Note: the PDK is modified. The flow below ran on ASAP7 with modified .lib files, in which the cells' delays, pin capacitances and power were randomly rescaled. The results are therefore not those of the original ASAP7. The other PDK files (.lef, .gds, wire RC) are unchanged.

$ cat src/rtl/pio_pkg.sv
// Shared constants and types for the PIO clock-divider block.
//   NUM_SM         number of state-machine divider channels
//   DIV_W          divisor width (16 integer + 8 fractional bits)
//   DIV_FRAC_W     fractional bits of the divisor
//   DIV_ONE        divisor value 1.0, also the per-cycle accumulator step
//   DIV_FAST_LIMIT divisors below this (2.0) strobe every enabled cycle
package pio_pkg;

    localparam int unsigned NUM_SM     = 4;
    localparam int unsigned DIV_W      = 24;
    localparam int unsigned DIV_FRAC_W = 8;

    typedef logic [DIV_W-1:0] div_t;

    localparam div_t DIV_ONE        = 24'h000100;
    localparam div_t DIV_FAST_LIMIT = 24'h000200;

endpackage

$ cat src/rtl/pio_clkdiv_chan.sv
// One 16.8 fractional divider channel producing a registered penable strobe.
//   clk, reset_n  clock and synchronous active-low reset
//   en            channel enable (counts while high)
//   clear         restart: zero the phase, cancel strobe, apply staged divisor
//   load          divisor write for this channel
//   load_div      divisor value for load
//   penable       registered step strobe
//   pending       a written divisor is staged and waits for the next wrap
module pio_clkdiv_chan
    import pio_pkg::*;
#(
    parameter div_t RESET_DIV = DIV_ONE
) (
    input  logic clk,
    input  logic reset_n,
    input  logic en,
    input  logic clear,
    input  logic load,
    input  div_t load_div,
    output logic penable,
    output logic pending
);

    localparam int unsigned SUM_W = DIV_W + 1;

    div_t             acc;
    div_t             active_div;
    div_t             staged_div;
    logic [SUM_W-1:0] sum_c;
    logic             fast_c;
    logic             wrap_c;

    // Wrap detection; fast mode wraps on every enabled cycle.
    always_comb begin
        fast_c = (active_div < DIV_FAST_LIMIT);
        sum_c  = SUM_W'(acc) + SUM_W'(DIV_ONE);
        wrap_c = en && (fast_c || (sum_c >= SUM_W'(active_div)));
    end

    // Accumulator, divisor staging and strobe register.
    always_ff @(posedge clk) begin
        if (!reset_n) begin
            acc        <= '0;
            active_div <= RESET_DIV;
            staged_div <= RESET_DIV;
            pending    <= 1'b0;
            penable    <= 1'b0;
        end else if (clear) begin
            acc     <= '0;
            penable <= 1'b0;
            pending <= 1'b0;
            // A same-cycle write beats the staged value.
            if (load) begin
                active_div <= load_div;
            end else if (pending) begin
                active_div <= staged_div;
            end
        end else begin
            penable <= wrap_c;
            if (en) begin
                if (fast_c) begin
                    acc <= '0;
                end else if (wrap_c) begin
                    acc <= DIV_W'(sum_c - SUM_W'(active_div));
                end else begin
                    acc <= DIV_W'(sum_c);
                end
            end
            // Staged divisor switches in only at a strobe boundary.
            if (wrap_c && pending) begin
                active_div <= staged_div;
                pending    <= 1'b0;
            end
            // A write this cycle stages for the following wrap (last write wins).
            if (load) begin
                if (en) begin
                    staged_div <= load_div;
                    pending    <= 1'b1;
                end else begin
                    active_div <= load_div;
                    pending    <= 1'b0;
                end
            end
        end
    end

endmodule

$ cat src/rtl/pio_clkdiv_ctrl.sv
// Clock-divider controller: host write decode, enable mask, NUM_SM channels.
//   clk, reset_n  clock and synchronous active-low reset
//   div_wr        divisor write strobe, div_sel selects channel, div_data value
//   en_wr         enable-mask write strobe, en_data new mask (applied at once)
//   restart       per-channel phase restart strobes
//   penable       registered per-channel step strobes
//   div_pending   per-channel staged-divisor flags
//   en_state      current enable mask
module pio_clkdiv_ctrl #(
    parameter int unsigned      NUM_SM    = 4,
    parameter int unsigned      DIV_W     = 24,
    parameter logic [DIV_W-1:0] RESET_DIV = 24'h000100
) (
    input  logic                      clk,
    input  logic                      reset_n,
    input  logic                      div_wr,
    input  logic [$clog2(NUM_SM)-1:0] div_sel,
    input  logic [DIV_W-1:0]          div_data,
    input  logic                      en_wr,
    input  logic [NUM_SM-1:0]         en_data,
    input  logic [NUM_SM-1:0]         restart,
    output logic [NUM_SM-1:0]         penable,
    output logic [NUM_SM-1:0]         div_pending,
    output logic [NUM_SM-1:0]         en_state
);

    import pio_pkg::*;

    localparam int unsigned SEL_W = $clog2(NUM_SM);

    logic [NUM_SM-1:0] load_c;

    // Enable mask: every bit changes on the same edge.
    always_ff @(posedge clk) begin
        if (!reset_n) begin
            en_state <= '0;
        end else if (en_wr) begin
            en_state <= en_data;
        end
    end

    for (genvar i = 0; i < NUM_SM; i++) begin : g_chan
        assign load_c[i] = div_wr && (div_sel == SEL_W'(i));

        pio_clkdiv_chan #(
            .RESET_DIV (RESET_DIV)
        ) u_chan (
            .clk      (clk),
            .reset_n  (reset_n),
            .en       (en_state[i]),
            .clear    (restart[i]),
            .load     (load_c[i]),
            .load_div (div_data),
            .penable  (penable[i]),
            .pending  (div_pending[i])
        );
    end

endmodule

$ cat config.mk
export PLATFORM = asap7
export DESIGN_NAME = pio_clkdiv_ctrl
export DESIGN_NICKNAME = d
export VERILOG_FILES = /design/src/rtl/pio_pkg.sv /design/src/rtl/pio_clkdiv_chan.sv /design/src/rtl/pio_clkdiv_ctrl.sv
export SDC_FILE = /design/constraint.sdc
export NUM_CORES = 1
export LEC_CHECK = 0
export ABC_AREA = 1
export BUFFER_PORTS_ARGS = -buffer_cell BUFx4_ASAP7_75t_R
export CORE_ASPECT_RATIO = 1.75
export CORE_UTILIZATION = 50
export CORNER = WC
export CTS_BUF_LIST = BUFx8_ASAP7_75t_R
export DETAILED_ROUTE_END_ITERATION = 10
export GPL_TIMING_DRIVEN = 0
export PLACE_DENSITY = 0.69
export SKIP_CTS_REPAIR_TIMING = 1
export SLEW_MARGIN = 20
export SYNTH_ARGS = -nofsm -noshare
export SYNTH_HDL_FRONTEND = slang
export SYNTH_HIERARCHICAL = 1
export SYNTH_MINIMUM_KEEP_SIZE = 0
export SYNTH_SLANG_ARGS = --single-unit
export WC_NLDM_LIB_FILES = /design/modified/asap7sc7p5t_AO_RVT_SS_nldm_211120.lib /design/modified/asap7sc7p5t_INVBUF_RVT_SS_nldm_220122.lib /design/modified/asap7sc7p5t_OA_RVT_SS_nldm_211120.lib /design/modified/asap7sc7p5t_SIMPLE_RVT_SS_nldm_211120.lib /design/modified/asap7sc7p5t_SEQ_RVT_SS_nldm_220123.lib
$ cat constraint.sdc
# times in ps, capacitances in fF
create_clock -name clk -period 570 [get_ports clk]
set_input_delay 171 -clock clk [delete_from_list [all_inputs] [get_ports clk]]
set_output_delay 171 -clock clk [all_outputs]
set_load 2 [all_outputs]
$ cat asap7_excerpts/config.mk
# Some lines of asap7/config.mk
# The design's config.mk overrides what is set with ?=.
export DONT_USE_CELLS          = *x1p*_ASAP7* *xp*_ASAP7*
export DONT_USE_CELLS          += SDF* ICG*
export MIN_ROUTING_LAYER       ?= M2
export MIN_CLK_ROUTING_LAYER   ?= M4
export MAX_ROUTING_LAYER       ?= M7
$ cat asap7_excerpts/tech.lef
# Some lines of asap7/lef/asap7_tech_1x_201209.lef
LAYER M1
  TYPE ROUTING ;
  DIRECTION VERTICAL ;
  PITCH 0.036 ;
  WIDTH 0.018 ;
END M1
LAYER M2
  TYPE ROUTING ;
  DIRECTION HORIZONTAL ;
  WIDTH 0.018 ;
  PITCH 0.045 0.036 ;
END M2
LAYER M3
  TYPE ROUTING ;
  DIRECTION VERTICAL ;
  PITCH 0.036 ;
  WIDTH 0.018 ;
END M3
LAYER M4
  TYPE ROUTING ;
  DIRECTION HORIZONTAL ;
  PITCH 0.048 ;
  WIDTH 0.024 ;
END M4
LAYER M5
  TYPE ROUTING ;
  DIRECTION VERTICAL ;
  PITCH 0.048 ;
  WIDTH 0.024 ;
END M5
LAYER M6
  TYPE ROUTING ;
  DIRECTION HORIZONTAL ;
  PITCH 0.064 ;
  WIDTH 0.032 ;
END M6
LAYER M7
  TYPE ROUTING ;
  DIRECTION VERTICAL ;
  PITCH 0.064 ;
  WIDTH 0.032 ;
  TYPE ROUTING ;
  DIRECTION VERTICAL ;
END M7
# Some lines of asap7/lef/asap7sc7p5t_28_R_1x_220121a.lef
SITE asap7sc7p5t
  CLASS CORE ;
  SIZE 0.054 BY 0.270 ;
END asap7sc7p5t
$ cat asap7_excerpts/setRC.tcl
# Some lines of asap7/setRC.tcl
# kohm/um and fF/um, for estimates until the routed wires are extracted.
set_layer_rc -layer M2 -resistance 4.62311E-02 -capacitance 1.84542E-01
set_layer_rc -layer M3 -resistance 3.63251E-02 -capacitance 1.53955E-01
set_layer_rc -layer M4 -resistance 2.03083E-02 -capacitance 1.89434E-01
set_layer_rc -layer M5 -resistance 1.93005E-02 -capacitance 1.71593E-01
set_layer_rc -layer M6 -resistance 1.18619E-02 -capacitance 1.76146E-01
set_layer_rc -layer M7 -resistance 1.25311E-02 -capacitance 1.47030E-01
set_wire_rc -signal -resistance 3.23151E-02 -capacitance 1.73323E-01
set_wire_rc -clock -resistance 5.13971E-02 -capacitance 1.44549E-01
$ cat asap7_excerpts/modified/cells.lib
/* modified .lib (not the original values) */
/* An excerpt, not the whole library; the values are the modified ones that the flow read. Cells:
   for some kinds of gate, the type with the most total area after synthesis of the first run. It
   also covers part of the worst setup path after layout of the first run. Delay tables are given
   for some arcs of that path, cut to the rows and columns near its slews and loads. Further tables
   are examples, with their first few index points only. All files have the units and conditions of
   the first. Everything else is left out. */
/* /design/modified/asap7sc7p5t_AO_RVT_SS_nldm_211120.lib (modified) */
library (asap7sc7p5t_AO_RVT_SS_nldm_211120) {
  delay_model : table_lookup;
  capacitive_load_unit (1,ff);
  leakage_power_unit : "1pW";
  time_unit : "1ps";
  voltage_unit : "1V";
  nom_voltage : 0.63;
  lu_table_template (delay_template_7x7_x1) {
    variable_1 : input_net_transition;
    variable_2 : total_output_net_capacitance;
  }
  power_lut_template (power_template_7x7_x1) {
    variable_1 : input_transition_time;
    variable_2 : total_output_net_capacitance;
  }
  cell (AO21x1_ASAP7_75t_R) {
    area : 0.08748;
    leakage_power () {
      value : 3797.46;
    }
    pin (Y) {
      direction : output;
      function : "(A1 * A2) + (B)";
      timing () {
        related_pin : "A1";
        timing_sense : positive_unate;
        timing_type : combinational;
        cell_rise (delay_template_7x7_x1) {
          index_1 ("5, 10");
          index_2 ("0.72, 1.44");
          values ( \
            "13.2464, 16.0652", \
            "13.9243, 16.7447" \
          );
        }
      }
      internal_power () {
        related_pin : "B";
        when : "(!A1 * !A2)";
        rise_power (power_template_7x7_x1) {
          index_1 ("5, 10, 20");
          index_2 ("0.72, 1.44, 2.88");
          values ( \
            "0.100732, 0.104037, 0.106562", \
            "0.0978144, 0.101247, 0.104011", \
            "0.0924495, 0.0954865, 0.0989253" \
          );
        }
      }
    }
    pin (A1) {
      direction : input;
      capacitance : 0.524796;
    }
    pin (A2) {
      direction : input;
      capacitance : 0.538817;
    }
    pin (B) {
      direction : input;
      capacitance : 0.539724;
    }
  }
}
/* /design/modified/asap7sc7p5t_INVBUF_RVT_SS_nldm_220122.lib (modified) */
library (asap7sc7p5t_INVBUF_RVT_SS_nldm_211120) {
  lu_table_template (delay_template_7x7_x1) {
    variable_1 : input_net_transition;
    variable_2 : total_output_net_capacitance;
  }
  cell (BUFx2_ASAP7_75t_R) {
    area : 0.0729;
    leakage_power () {
      value : 2395.09;
    }
    pin (Y) {
      direction : output;
      function : "A";
    }
    pin (A) {
      direction : input;
      capacitance : 0.511565;
    }
  }
  cell (BUFx4_ASAP7_75t_R) {
    area : 0.10206;
    pin (Y) {
      direction : output;
      function : "A";
      timing () {
        related_pin : "A";
        timing_sense : positive_unate;
        timing_type : combinational;
        cell_rise (delay_template_7x7_x1) {
          index_1 ("160, 320");
          index_2 ("2.88, 5.76, 11.52");
          values ( \
            "68.1522, 73.8359, 83.0017", \
            "90.3208, 96.6048, 106.489" \
          );
        }
      }
    }
    pin (A) {
      direction : input;
      capacitance : 0.516499;
    }
  }
  cell (INVx1_ASAP7_75t_R) {
    area : 0.04374;
    leakage_power () {
      value : 1838.61;
    }
    pin (Y) {
      direction : output;
      function : "!A";
      timing () {
        related_pin : "A";
        timing_sense : negative_unate;
        timing_type : combinational;
        cell_rise (delay_template_7x7_x1) {
          index_1 ("20, 40, 80");
          index_2 ("11.52, 23.04, 46.08");
          values ( \
            "84.4857, 158.116, 305.027", \
            "92.0173, 165.379, 312.396", \
            "107.323, 180.453, 327.172" \
          );
        }
      }
    }
    pin (A) {
      direction : input;
      capacitance : 0.474588;
    }
  }
}
/* /design/modified/asap7sc7p5t_OA_RVT_SS_nldm_211120.lib (modified) */
library (asap7sc7p5t_OA_RVT_SS_nldm_211120) {
  lu_table_template (delay_template_7x7_x1) {
    variable_1 : input_net_transition;
    variable_2 : total_output_net_capacitance;
  }
  cell (OA21x2_ASAP7_75t_R) {
    area : 0.10206;
    leakage_power () {
      value : 5740.06;
    }
    pin (Y) {
      direction : output;
      function : "(A1 * B) + (A2 * B)";
      timing () {
        related_pin : "A1";
        timing_sense : positive_unate;
        timing_type : combinational;
        cell_rise (delay_template_7x7_x1) {
          index_1 ("5, 10, 20");
          index_2 ("1.44, 2.88, 5.76");
          values ( \
            "22.044, 26.2796, 33.6724", \
            "23.1617, 27.4032, 34.7984", \
            "25.6819, 29.9031, 37.3039" \
          );
        }
      }
    }
    pin (A1) {
      direction : input;
      capacitance : 0.451444;
    }
    pin (A2) {
      direction : input;
      capacitance : 0.477773;
    }
    pin (B) {
      direction : input;
      capacitance : 0.467815;
    }
  }
}
/* /design/modified/asap7sc7p5t_SIMPLE_RVT_SS_nldm_211120.lib (modified) */
library (asap7sc7p5t_SIMPLE_RVT_SS_nldm_211120) {
  lu_table_template (delay_template_7x7_x1) {
    variable_1 : input_net_transition;
    variable_2 : total_output_net_capacitance;
  }
  power_lut_template (power_template_7x7_x1) {
    variable_1 : input_transition_time;
    variable_2 : total_output_net_capacitance;
  }
  cell (AND2x2_ASAP7_75t_R) {
    area : 0.08748;
    leakage_power () {
      value : 3771.63;
    }
    pin (Y) {
      direction : output;
      function : "(A * B)";
      timing () {
        related_pin : "A";
        timing_sense : positive_unate;
        timing_type : combinational;
        cell_rise (delay_template_7x7_x1) {
          index_1 ("5, 10, 20");
          index_2 ("1.44, 2.88");
          values ( \
            "25.7818, 30.9513", \
            "27.081, 32.2479", \
            "29.4677, 34.6186" \
          );
        }
      }
    }
    pin (A) {
      direction : input;
      capacitance : 0.469871;
    }
    pin (B) {
      direction : input;
      capacitance : 0.514907;
    }
  }
  cell (MAJx2_ASAP7_75t_R) {
    area : 0.13122;
    leakage_power () {
      value : 4789.36;
    }
    pin (Y) {
      direction : output;
      function : "(A * B) + (A * C) + (B * C)";
      timing () {
        related_pin : "A";
        timing_sense : positive_unate;
        timing_type : combinational;
        cell_rise (delay_template_7x7_x1) {
          index_1 ("5, 10, 20");
          index_2 ("1.44, 2.88");
          values ( \
            "17.1234, 20.3037", \
            "17.9471, 21.1186", \
            "19.6735, 22.8381" \
          );
        }
      }
    }
    pin (A) {
      direction : input;
      capacitance : 0.455822;
    }
    pin (B) {
      direction : input;
      capacitance : 0.857909;
    }
    pin (C) {
      direction : input;
      capacitance : 0.723749;
    }
  }
  cell (NAND2x1_ASAP7_75t_R) {
    area : 0.08748;
    leakage_power () {
      value : 1652.24;
    }
    pin (Y) {
      direction : output;
      function : "(!A) + (!B)";
      timing () {
        related_pin : "A";
        timing_sense : negative_unate;
        timing_type : combinational;
        cell_rise (delay_template_7x7_x1) {
          index_1 ("5, 10");
          index_2 ("0.72, 1.44, 2.88");
          values ( \
            "8.60483, 11.3333, 16.6753", \
            "9.55001, 12.3019, 17.6661" \
          );
        }
      }
      internal_power () {
        related_pin : "B";
        rise_power (power_template_7x7_x1) {
          index_1 ("5, 10");
          index_2 ("0.72, 1.44");
          values ( \
            "0.176511, 0.182032", \
            "0.169261, 0.176174" \
          );
        }
      }
    }
    pin (A) {
      direction : input;
      capacitance : 0.749168;
    }
    pin (B) {
      direction : input;
      capacitance : 0.7488;
    }
  }
  cell (NOR2x1_ASAP7_75t_R) {
    area : 0.08748;
    leakage_power () {
      value : 2529.23;
    }
    pin (Y) {
      direction : output;
      function : "(!A * !B)";
      timing () {
        related_pin : "A";
        timing_sense : negative_unate;
        timing_type : combinational;
        cell_rise (delay_template_7x7_x1) {
          index_1 ("5, 10");
          index_2 ("0.72, 1.44, 2.88");
          values ( \
            "8.64571, 11.5288, 17.232", \
            "9.65762, 12.5621, 18.2887" \
          );
        }
      }
    }
    pin (A) {
      direction : input;
      capacitance : 0.836782;
    }
    pin (B) {
      direction : input;
      capacitance : 0.850532;
    }
  }
  cell (OR3x1_ASAP7_75t_R) {
    area : 0.08748;
    leakage_power () {
      value : 1442.09;
    }
    pin (Y) {
      direction : output;
      function : "(A) + (B) + (C)";
      timing () {
        related_pin : "A";
        timing_sense : positive_unate;
        timing_type : combinational;
        cell_rise (delay_template_7x7_x1) {
          index_1 ("5, 10, 20");
          index_2 ("0.72, 1.44");
          values ( \
            "13.8606, 17.3719", \
            "15.1171, 18.6458", \
            "17.623, 21.1329" \
          );
        }
      }
    }
    pin (A) {
      direction : input;
      capacitance : 0.549179;
    }
    pin (B) {
      direction : input;
      capacitance : 0.510903;
    }
    pin (C) {
      direction : input;
      capacitance : 0.511424;
    }
  }
  cell (XOR2x2_ASAP7_75t_R) {
    area : 0.16038;
    leakage_power () {
      value : 4542.31;
    }
    pin (Y) {
      direction : output;
      function : "(A * !B) + (!A * B)";
      timing () {
        related_pin : "A";
        timing_sense : positive_unate;
        timing_type : combinational;
        when : "!B";
        cell_rise (delay_template_7x7_x1) {
          index_1 ("5, 10, 20");
          index_2 ("1.44, 2.88");
          values ( \
            "23.6495, 28.0208", \
            "24.6923, 29.0542", \
            "26.4887, 30.8505" \
          );
        }
      }
    }
    pin (A) {
      direction : input;
      capacitance : 0.643914;
    }
    pin (B) {
      direction : input;
      capacitance : 0.684879;
    }
  }
}
/* /design/modified/asap7sc7p5t_SEQ_RVT_SS_nldm_220123.lib (modified) */
library (asap7sc7p5t_SEQ_RVT_SS_nldm_220123) {
  lu_table_template (delay_template_7x7) {
    variable_1 : input_net_transition;
    variable_2 : total_output_net_capacitance;
  }
  power_lut_template (passive_power_template_7x1) {
    variable_1 : input_transition_time;
  }
  cell (DFFHQNx1_ASAP7_75t_R) {
    area : 0.2916;
    leakage_power () {
      value : 6107.59;
    }
    pin (QN) {
      direction : output;
      function : "IQN";
      timing () {
        related_pin : "CLK";
        timing_sense : non_unate;
        timing_type : rising_edge;
        cell_fall (delay_template_7x7) {
          index_1 ("5, 10, 20, 40");
          index_2 ("0.72, 1.44, 2.88, 5.76");
          values ( \
            "38.6082, 43.2608, 50.5845, 61.2466", \
            "39.6235, 44.2737, 51.6046, 62.2698", \
            "41.65, 46.3002, 53.6258, 64.2953", \
            "45.4757, 50.1236, 57.451, 68.1223" \
          );
        }
      }
    }
    pin (CLK) {
      direction : input;
      capacitance : 0.326046;
      internal_power () {
        when : "(!D * !QN)";
        fall_power (passive_power_template_7x1) {
          index_1 ("5, 10, 20");
          values ( \
            "0.550588, 0.548023, 0.543024" \
          );
        }
      }
    }
    pin (D) {
      direction : input;
      capacitance : 0.38305;
    }
    ff (IQN,IQNN) {
      clocked_on : "CLK";
      next_state : "!D";
    }
  }
}
Results with the modified .lib:
The excerpt's cells in the synthesized netlist of the first run

Cells by type:

| cell type        | number | area of all instances (µm²) |
|---|---|---|
| DFFHQNx1         | 300    | 87.480 |
| NAND2x1          | 515    | 45.052 |
| AO21x1           | 420    | 36.742 |
| NOR2x1           | 366    | 32.018 |
| OA21x2           | 238    | 24.290 |
| BUFx2            | 215    | 15.674 |
| INVx1            | 351    | 15.353 |
| XOR2x2           | 93     | 14.915 |
| AND2x2           | 36     | 3.149 |
| MAJx2            | 21     | 2.756 |
| OR3x1            | 14     | 1.225 |
| other types (31) | 874    | 114.307 |
| total            | 3,443  | 392.960 |

Worst setup path after layout of the first run, arc by arc

With extracted wires. A load is pins plus wire; the timer also models wire resistance, so a delay can differ from the table's value at that load.

Path type: reg2out
Launch clock arrival: 104.2 ps

Arcs:

| cell type | pins    | edge in and out | input wire delay (ps) | slew at the input (ps) | load (fF) | cell delay (ps) |
|---|---|---|---|---|---|---|
| DFFHQNx1  | CLK->QN | rise->fall      | 0.0                   | 19.9                   | 1.86      | 48.3 |
| INVx1     | A->Y    | fall->rise      | 0.2                   | 25.4                   | 11.89     | 88.1 |
| BUFx4     | A->Y    | rise->rise      | 2.0                   | 181.4                  | 2.10      | 69.5 |

Arrival: 312.5 ps
Required time: 399.0 ps
Setup slack: 86.5 ps

Results with the modified .lib:
==> metrics, run 1 <==
fraction of layout cells with a size suffix above 1 0.267; Setup CP Type reg2out; TritonRoute pass-1 iters 4; Final HPWL DP 7.17 mm; Setup Skew between 10 and 15 ps; fin crit share 0.848; setup TNS 0 ps; Synth top area share 0.223; max-slew violation count 0; final wirelength a little under 9 mm; PortBufs 46; Hold WS 49.9 ps; synthesized area per cell 0.114 um^2; global route overflow 0; RR Endpoint g_chan[2].u_chan/acc[11]$_SDFFE_PP0P_; post-route ant nets 0; Yosys top cell by area DFFHQNx1; maxcap violations 0; CTS Sinks 300; ant diodes 0; CTS Root Cell BUFx8; Mapped Area 393 um^2; Mapped Nets roughly 3500; M3 WL post-DR roughly 5.3 mm; CP arrival 313 ps; Final Hold Fails 0; WHS Endpoint g_chan[3].u_chan/active_div[0]$_SDFFE_PN0P_; Power, Total 0.00158 W; reg2reg setup slack 92 ps; Yosys cell types 42; Hold Path Stages 2; WP data required about 400 ps; unrepaired setup endpoints after global routing no; initial drt markers 431; most numerous cell in the Yosys netlist NAND2x1; Synth Flop Type DFFHQNx1; Post-synth top cells NAND2x1 (515), AO21x1 (420), NOR2x1 (366); synth warn 36; Synth Register Bits 300; CTS Buf Count 34; # fillers 4430; Layout Nets 3567; GRT Resource Usage Total 0.118; total vias in the final route between 20000 and 30000; Post-Synthesis Cells ~3400; Die Area 906 um^2; Setup crit end kind primary output; final setup violating endpoints 0; first-pass GRT wire length 13.7 mm; Pleak a little over 10000 nW; Avg WL per Cell 2.34 um; M2 wire length 2.97 mm; Die H 39.1 um; routability cong. just under 0.6; Area growth syn-to-layout 5.38%; top cells by area, synth DFFHQNx1 (22%), NAND2x1 (11%), AO21x1 (9.3%); DRC viols 0; CTS tree done; starting density of the core 0.503; Reg2Reg Depth 20; Max FO, Critical Path 9; Final min period 483 ps; vias in the first global route between 20000 and 30000; Worst Tran Pin Value 181 ps; Power Dens Cells roughly 3800 mW/mm^2; Die Wd ~23 um; VDD IR-drop max 0.00165 V; register area share after synthesis 0.223; Clock Path Buffers 3; core area 781 um^2; largest net degree at the start of global routing 31; Hold Crit Start g_chan[3].u_chan/active_div[0]$_SDFFE_PN0P_; H-tree depth 2; worst hold path type reg2reg; Slew HR 0.433; site row count between 100 and 150; Achievable Freq 2070 MHz; Reg-to-Reg Start g_chan[2].u_chan/acc[8]$_SDFFE_PP0P_; Setup crit start kind register; M4 WL post-DR around 400 um; clock slew at reported path FFs 20 ps; Synth async-reset ratio 0; status finished clean; post-DR vias/cell between 7 and 8; I/O Pins 50; clock latency on the worst-skew pair 107 ps
## cells by family (layout without fill, tap and decap cells)
kind of cell,Yosys count,after routing,synth area share
flip-flops,300,300,0.223
adder cells (fa/ha/maj),25,25,0.00909
AO/OA/AOI/OAI,1214,1214,0.324
buffers and inverters,615,719,0.0968
XOR/XNOR,133,133,0.0545
AND/OR/NAND/NOR,1156,1156,0.293
## flip-flops by register name, summed over array words and instances (netlist names)
name	flops
g_chan.u_chan/pending	4
g_chan.u_chan/staged_div	96
g_chan.u_chan/acc	96
g_chan.u_chan/active_div	96
en_state	4
g_chan.u_chan/penable	4
## per-stage QoR
step	instance area, um^2	std cells	utilization	worst slack [ps]
3_3_place_gp	406	3763	0.519	55.7
6_report	414	3821	0.530	86.5
4_1_cts	414	3821	0.530	81.2
2_1_floorplan	393	3443	-	159
5_1_grt	414	3821	0.530	70.8
3_5_place_dp	406	3763	0.519	57.7
## critical path, stage by stage, from the launching register on
cell,delay (ps)
DFFHQNx1,48
INVx1,88
BUFx4,70
## metal layers
metal | global-route usage | share of wire | up-vias
M7 | 0 | 0 | -
M6 | 0 | 0.00056 | 2
M5 | 0.0216 | 0.023 | 5
M4 | 0.0131 | 0.046 | 138
M3 | 0.302 | 0.60 | 897
M2 | 0.221 | 0.33 | 15701
M1 | - | - | 11443
## report_power, final
| part | total (W) | internal, W | switching (W) | leakage [nW] |
|---|---|---|---|---|
| Combinational | 0.000452 | 0.000246 | 0.000198 | 8350 |
| Sequential | 0.000649 | 0.000627 | 0.0000204 | 1520 |
| Clock | 0.000484 | 0.000321 | 0.000163 | 216 |
## layout by cell type, fill, tap and decap left out, types with 46 or more instances in the layout
master      n
BUFx2     215
DFFHQNx1  300
OA211x2    84
OAI21x1   163
NOR2x1    366
BUFx4      46
NAND3x1   107
INVx1     354
OA21x2    238
AO21x1    420
NAND2x1   515
XOR2x2     93
AOI21x1   278
## how the worst max path moves through the flow
| stage | startpoint | end |
|---|---|---|
| after floorplan | div_sel[0] | g_chan[3].u_chan/staged_div[4]$_SDFFE_PN0P_ |
| after global placement | div_sel[0] | g_chan[1].u_chan/active_div[23]$_SDFFE_PN0P_ |
| after detailed placement | div_sel[0] | g_chan[1].u_chan/active_div[0]$_SDFFE_PN0P_ |
| after CTS | g_chan[3].u_chan/pending$_SDFFE_PP0P_ | div_pending[3] |
| after global routing | g_chan[0].u_chan/acc[8]$_SDFFE_PP0P_ | g_chan[0].u_chan/acc[11]$_SDFFE_PP0P_ |
| final | g_chan[3].u_chan/pending$_SDFFE_PP0P_ | div_pending[3] |
## layout make-up
cell class	instances	area [um^2]	share of cell area
multi-input combinational	2528	267	0.646
sequential	300	87.5	0.211
buffer	244	21.2	0.0513
inverter	371	16.8	0.0406
tap	274	7.99	0.0193
clock buffer	42	7.35	0.0177
timing repair buffer	46	4.69	0.0113
clock inverter	16	1.09	0.00264
No activity file was read; power rests on OpenSTA's default activity.
==> run 2: changes to the inputs <==
--- a/config.mk
+++ b/config.mk
@@ -5,7 +5,7 @@
 export SDC_FILE = /design/constraint.sdc
 export NUM_CORES = 1
 export LEC_CHECK = 0
-export ABC_AREA = 1
+export ABC_AREA = 0
 export BUFFER_PORTS_ARGS = -buffer_cell BUFx4_ASAP7_75t_R
 export CORE_ASPECT_RATIO = 1.75
 export CORE_UTILIZATION = 50
==> constraint.sdc (replaced) <==
# times in ps, capacitances in fF
create_clock -name clk -period 445 [get_ports clk]
set_input_delay 133.5 -clock clk [delete_from_list [all_inputs] [get_ports clk]]
set_output_delay 133.5 -clock clk [all_outputs]
set_load 2 [all_outputs]
Results with the modified .lib:
==> run 2 against run 1 <==
Critical path depth up 15; die area up 0.66%; critical path type is now reg2reg; critical endpoint is now g_chan[2].u_chan/active_div[3]$_SDFFE_PN0P_; the flow now finishes with violations (negative setup slack); clock power is 31% higher; first-iteration DRC count rose by 52%.
==> metrics, run 2 <==
routability cong. 0.599; Avg WL per Cell 2.71 um; Area growth syn-to-layout 10.4%; Yosys top cell by area DFFHQNx1; GRT Resource Usage Total 0.130; fin worst setup slack -177 ps; post-route ant nets 0; Power, Total about 0.0021 W; maxcap violations 0; WP data required 543 ps; P_sw 0.000444 W; Clock Path Buffers 3; Slew HR 0.572; vias in the first global route around 29000; Synth Register Bits 300; crit path cell chain BUFx6f -> OR5x1 -> BUFx6f -> OR4x2 -> OR5x1 -> OA21x2 -> OA211x2 -> OR3x1 -> OAI21x1 -> AO211x2 -> BUFx12f -> BUFx12f -> BUFx6f -> NAND2x2 -> OA211x2 -> OA22x2 -> OA211x2; most common cell after layout, fill and taps aside BUFx2; Die Wd 23.3 um; worst hold path type reg2reg; Layout Nets 3604; Hold WS 51.4 ps; Comb pwr share 0.288; TritonRoute pass-1 iters 4; # fillers 4193; Final HPWL DP approximately 8 mm; H-tree depth 2; Achievable Freq 1610 MHz; Synth top area share 0.221; Sw Ratio 0.217; PortBufs between 40 and 50; DP Worst Slack -186 ps; Int Pwr 0.00159 W; unrepaired setup endpoints after global routing yes; Setup crit end kind register; Die Area 912 um^2; CTS Sinks 300; Mapped Nets ~3400; final wirelength 10.5 mm; synthesized area per cell 0.118 um^2; Final Hold Fails 0; VDD IR-drop max 0.00280 V; WHS Endpoint g_chan[1].u_chan/staged_div[8]$_SDFFE_PN1P_; CTS tree done; max-slew violation count 0; Die H 39.2 um; final setup violating endpoints 200; CP arrival between 700 and 800 ps; Post-synth top cells BUFx2 (335), INVx1 (306), DFFHQNx1 (300); post-DR vias/cell 8.14; site row count 137; I/O Pins 50; largest net degree at the start of global routing 26; clock latency on the worst-skew pair 104 ps; Worst Tran Pin Value 137 ps; Mapped Area 396 um^2; CTS Buf Count 35; Reg power frac 0.404; Setup crit start kind register; Synth async-reset ratio 0; RR Endpoint g_chan[2].u_chan/active_div[3]$_SDFFE_PN0P_; CTS Root Cell BUFx8; Yosys cell types 45; Clk pwr share 0.308; initial drt markers between 600 and 700; Final min period 622 ps; top flop regs g_chan.u_chan/acc (96), g_chan.u_chan/active_div (96), g_chan.u_chan/staged_div (96); clock slew at reported path FFs ~20 ps; register area share after synthesis 0.221; fin crit share 1.40; ant diodes 0; DRC viols 0; status complete, but fails checks; Setup Skew 6.86 ps; total vias in the final route 31422; Reg-to-Reg Start g_chan[2].u_chan/acc[10]$_SDFFE_PP0P_; Setup CP Type reg2reg; most frequent cells in the layout BUFx2 (358), INVx1 (312), DFFHQNx1 (296), OA211x2 (296), OA21x2 (247); Max FO, Critical Path 8; failing checks negative setup slack; Final Util 0.556; Hold Crit Start g_chan[1].u_chan/staged_div[8]$_SDFFE_PN1P_; core area 785 um^2; starting density of the core 0.504; Synth Flop Type DFFHQNx1; first-pass GRT wire length between 15 and 20 mm; top cells by area, synth DFFHQNx1 (22%), OA211x2 (8.7%), XNOR2x2 (6.7%); Post-Synthesis Cells ~3400; Reg2Reg Depth 17; synth warn 36; Worst path slowest cell OR5x1; most numerous cell in the Yosys netlist BUFx2; Pleak around 12000 nW; Power Dens Cells 4690 mW/mm^2; fraction of layout cells with a size suffix above 1 0.511; reg2reg setup slack -177 ps; global route overflow 0; Critical Path Max Stage Delay ~63 ps; Hold Path Stages 2
## run 2: changes by cell type in the layout (fill, tap and decap cells not counted), sizes merged, moves of 100 or more
cell   before  now
NAND3     112   12
OA211      84  296
OR3        14  123
NAND2     552  249
AND2       36  189
AOI21     278   68
OAI21     163   48
NOR2      391  100
AO21      420  235
BUF       332  600
XNOR2      35  167
## run 2: layer usage
metal | wire length, um | GRT usage
M4 | 603 | 0.0155
M7 | 0 | 0
M6 | 0 | 0
M2 | 3180 | 0.235
M3 | 6100 | 0.323
M5 | 568 | 0.0459
## run 2: worst max path at each step
stage	from	to	cells after the start
after floorplan	g_chan[3].u_chan/acc[9]$_SDFFE_PP0P_	g_chan[3].u_chan/acc[19]$_SDFFE_PP0P_	16
after global placement	g_chan[2].u_chan/acc[10]$_SDFFE_PP0P_	g_chan[2].u_chan/active_div[4]$_SDFFE_PN0P_	17
after detailed placement	g_chan[3].u_chan/acc[9]$_SDFFE_PP0P_	g_chan[3].u_chan/acc[19]$_SDFFE_PP0P_	16
after CTS	g_chan[2].u_chan/acc[8]$_SDFFE_PP0P_	g_chan[2].u_chan/active_div[2]$_SDFFE_PN0P_	17
after global routing	g_chan[3].u_chan/acc[9]$_SDFFE_PP0P_	g_chan[3].u_chan/acc[23]$_SDFFE_PP0P_	18
final	g_chan[2].u_chan/acc[10]$_SDFFE_PP0P_	g_chan[2].u_chan/active_div[3]$_SDFFE_PN0P_	17
## run 2: worst max-delay path, delay by kind of cell (launching register included)
kind            cells  cell delay (ps)
flops               1               44
compound gates      7              219
simple gates        5              226
buf+inv             5              122
## run 2: layout make-up
type | count | area [um^2] | area share
timing repair buffer | 224 | 23.8 | 0.0545
clock inverter | 20 | 1.21 | 0.00277
multi-input combinational | 2362 | 265 | 0.606
buffer | 333 | 30.6 | 0.0702
tap | 274 | 7.99 | 0.0183
inverter | 306 | 13.4 | 0.0307
clock buffer | 43 | 7.52 | 0.0172
sequential | 300 | 87.5 | 0.200
## run 2: power groups by stage
stage,clock network [W],logic (W),registers (W)
after floorplan,0,0.000519,0.000843
after global placement,0,0.000587,0.000849
after detailed placement,0,0.000592,0.000850
after CTS,0.000638,0.000593,0.000827
after global routing,0.000660,0.000607,0.000828
final,0.000632,0.000590,0.000828
## run 2: logic make-up (layout without fill, tap and decap cells)
kind of cell / after synthesis / after routing / synth area share
AOI/OAI and AO/OA: 1162 / 1162 / 0.337
xor gates and xnor gates: 225 / 225 / 0.0912
DFF: 300 / 300 / 0.221
and+or+nand+nor: 911 / 917 / 0.210
adders and majority gates: 58 / 58 / 0.0200
buffers and inverters: 712 / 926 / 0.121
## run 2: per-stage QoR
step | TNS, ps | cell area (um^2) | instances
global route | -31400 | 437 | 3862
floorplan | -21274 | 400 | 3368
CTS | -28664 | 421 | 3750
global placement | -30810 | 412 | 3687
detailed placement | -31402 | 412 | 3687
finish | -29610 | 437 | 3862
==> run 3: changes to the inputs <==
--- a/config.mk
+++ b/config.mk
@@ -6,7 +6,8 @@
 export NUM_CORES = 1
 export LEC_CHECK = 0
 export ABC_AREA = 0
-export BUFFER_PORTS_ARGS = -buffer_cell BUFx4_ASAP7_75t_R
+export BUFFER_PORTS_ARGS = -buffer_cell BUFx2_ASAP7_75t_R
+export CAP_MARGIN = 20
 export CORE_ASPECT_RATIO = 1.75
 export CORE_UTILIZATION = 50
 export CORNER = WC
Results with the modified .lib:
==> run 3 against run 2 <==
The flow still finishes with violations (negative setup slack); maximum frequency about the same; sequential share of layout area up 0.12 points; routed wire length about the same; worst setup slack better by 0.53 ps; utilization down 0.33 points; die area unchanged; non-clock buffer count down 8; register-to-register slack about the same; sequential power about the same; critical path type unchanged.
==> metrics, run 3 (synthesized netlist as in run 2, its figures left out) <==
global route overflow 0; setup TNS -28771 ps; Hold Path Stages 2; Setup crit end kind register; VDD IR-drop max about 0.0033 V; M2 wire length ~3.2 mm; clock slew at reported path FFs 20 ps; GRT Resource Usage Total 0.129; Die Wd roughly 23 um; first-pass GRT wire length 15.1 mm; Final min period 621 ps; core area 785 um^2; Area growth syn-to-layout 9.73%; Critical Path Max Stage Delay 61 ps; PortBufs 45; WP data required 538 ps; vias in the first global route a little under 30000; crit path capture g_chan[3].u_chan/acc[19]$_SDFFE_PP0P_; clock latency on the worst-skew pair 104 ps; Setup crit start kind register; CTS Sinks 300; Clk pwr share 0.306; Final HPWL DP 7.87 mm; max-slew violation count 0; Setup Skew about 7.6 ps; Layout Nets 3597; top flop regs g_chan.u_chan/acc (96), g_chan.u_chan/active_div (96), g_chan.u_chan/staged_div (96); placed cell areas 411 um^2; most common cell after layout, fill and taps aside BUFx2; Clock Path Buffers 3; post-DR vias/cell 8.17; unrepaired setup endpoints after global routing yes; Setup CP Type reg2reg; Power, Total approximately 0.0020 W; CTS Buf Count 35; Final Hold Fails 0; TritonRoute pass-1 iters 5; Max FO, Critical Path 8; largest net degree at the start of global routing 26; fin crit share 1.40; DRC viols 0; Die Area 912 um^2; Slew HR 0.491; CP arrival 714 ps; CP startpoint g_chan[3].u_chan/acc[10]$_SDFFE_PP0P_; fraction of layout cells with a size suffix above 1 0.511; most frequent cells in the layout BUFx2 (408), INVx1 (304), DFFHQNx1 (297), OA211x2 (296), OA21x2 (248); CTS Root Cell BUFx8; P_sw 0.000444 W; Final Util 0.553; RR Endpoint g_chan[3].u_chan/acc[19]$_SDFFE_PP0P_; Worst path slowest cell OR4x2; Die H 39.2 um; H-tree depth 2; Int Pwr 0.00158 W; fin worst setup slack -176 ps; reg2reg setup slack -176 ps; initial drt markers roughly 650; post-route ant nets 0; Reg-to-Reg Start g_chan[3].u_chan/acc[10]$_SDFFE_PP0P_; M4 WL post-DR 635 um; Sw Ratio 0.218; fin area 434 um^2; site row count 137; Comb pwr share 0.288; most used cell, CP OA21x2; ant diodes 0; I/O Pins 50; Reg power frac 0.406; failing checks negative setup slack; Worst Tran Pin Value between 150 and 200 ps; crit path cell chain BUFx6f -> OR5x1 -> BUFx6f -> OR5x1 -> BUFx6f -> OR4x2 -> OR2x2 -> XOR2x2 -> OA21x2 -> AND3x4 -> OA21x2 -> OA31x2 -> BUFx12f -> AND4x1 -> OA21x2 -> OA21x2; Avg WL per Cell 2.71 um; starting density of the core 0.504; Achievable Freq around 1600 MHz; Power Dens Cells 4700 mW/mm^2; M3 WL post-DR 6.08 mm; status complete, but fails checks; routability cong. 0.599; total vias in the final route 31514; Pleak 11900 nW; final wirelength 10.4 mm; worst hold path type reg2reg; CTS tree done; final setup violating endpoints 200; Reg2Reg Depth 16; # fillers between 4000 and 5000; maxcap violations 0
## run 3: cell types whose count changed in the layout (fill, tap and decap cells not counted), moves of 5 or more
cell    previous run  this run
BUFx4             46         0
AND2x2           156       161
INVx1            312       304
BUFx2            358       408
INVx2              7        13
INVx3              3         8
BUFx3             37        32
AND2x4            33        28
BUFx4f             7         1
## run 3: worst min path at each step
stage,start,to,slack [ps]
global placement,g_chan[1].u_chan/staged_div[8]$_SDFFE_PN1P_,g_chan[1].u_chan/staged_div[8]$_SDFFE_PN1P_,48
CTS,g_chan[1].u_chan/staged_div[8]$_SDFFE_PN1P_,g_chan[1].u_chan/staged_div[8]$_SDFFE_PN1P_,49
global route,g_chan[1].u_chan/staged_div[8]$_SDFFE_PN1P_,g_chan[1].u_chan/staged_div[8]$_SDFFE_PN1P_,52
floorplan,g_chan[0].u_chan/staged_div[8]$_SDFFE_PN1P_,g_chan[0].u_chan/staged_div[8]$_SDFFE_PN1P_,47
detailed placement,g_chan[1].u_chan/staged_div[8]$_SDFFE_PN1P_,g_chan[1].u_chan/staged_div[8]$_SDFFE_PN1P_,49
finish,g_chan[1].u_chan/staged_div[8]$_SDFFE_PN1P_,g_chan[1].u_chan/staged_div[8]$_SDFFE_PN1P_,50
## run 3: worst max-delay path: cells and delay by family, from the launching register on
kind	cells	cell delay, ps
AOI/OAI and AO/OA	5	128
xor gates and xnor gates	1	39
buffers and inverters	4	111
DFF	1	45
and+or+nand+nor	6	280
## run 3: stage by stage
step                setup slack [ps]  cells  hold WS, ps
global route                    -186   3855         52.2
CTS                             -190   3750         49.5
floorplan                       -146   3368         46.8
global placement                -183   3687         48.5
detailed placement              -187   3687         48.8
finish                          -176   3855         49.7
## run 3: cell type report
class,instances,area [um^2],area share
Multi-Input combinational cell,2363,264,0.609
Sequential cell,300,87.5,0.202
Buffer,331,30.3,0.0699
Timing Repair Buffer,218,21.9,0.0505
Inverter,306,13.4,0.0310
Tap cell,274,7.99,0.0184
Clock buffer,42,7.35,0.0169
Clock inverter,21,1.37,0.00316
## run 3: layer usage
layer | GRT usage | up-vias | share of wire
M1 | - | 12100 | -
M2 | 0.235 | 17441 | 0.30
M3 | 0.321 | 1711 | 0.58
M4 | 0.0141 | 262 | 0.061
M5 | 0.0433 | 0 | 0.053
M6 | 0 | 0 | 0
M7 | 0 | - | 0
## run 3: power groups by stage
stage / logic (W) / registers, W / clock network [W]
6_report: 0.000587 / 0.000828 / 0.000625
5_1_grt: 0.000602 / 0.000828 / 0.000653
4_1_cts: 0.000589 / 0.000827 / 0.000631
3_5_place_dp: 0.000588 / 0.000850 / 0
3_3_place_gp: 0.000582 / 0.000849 / 0
2_1_floorplan: 0.000519 / 0.000843 / 0
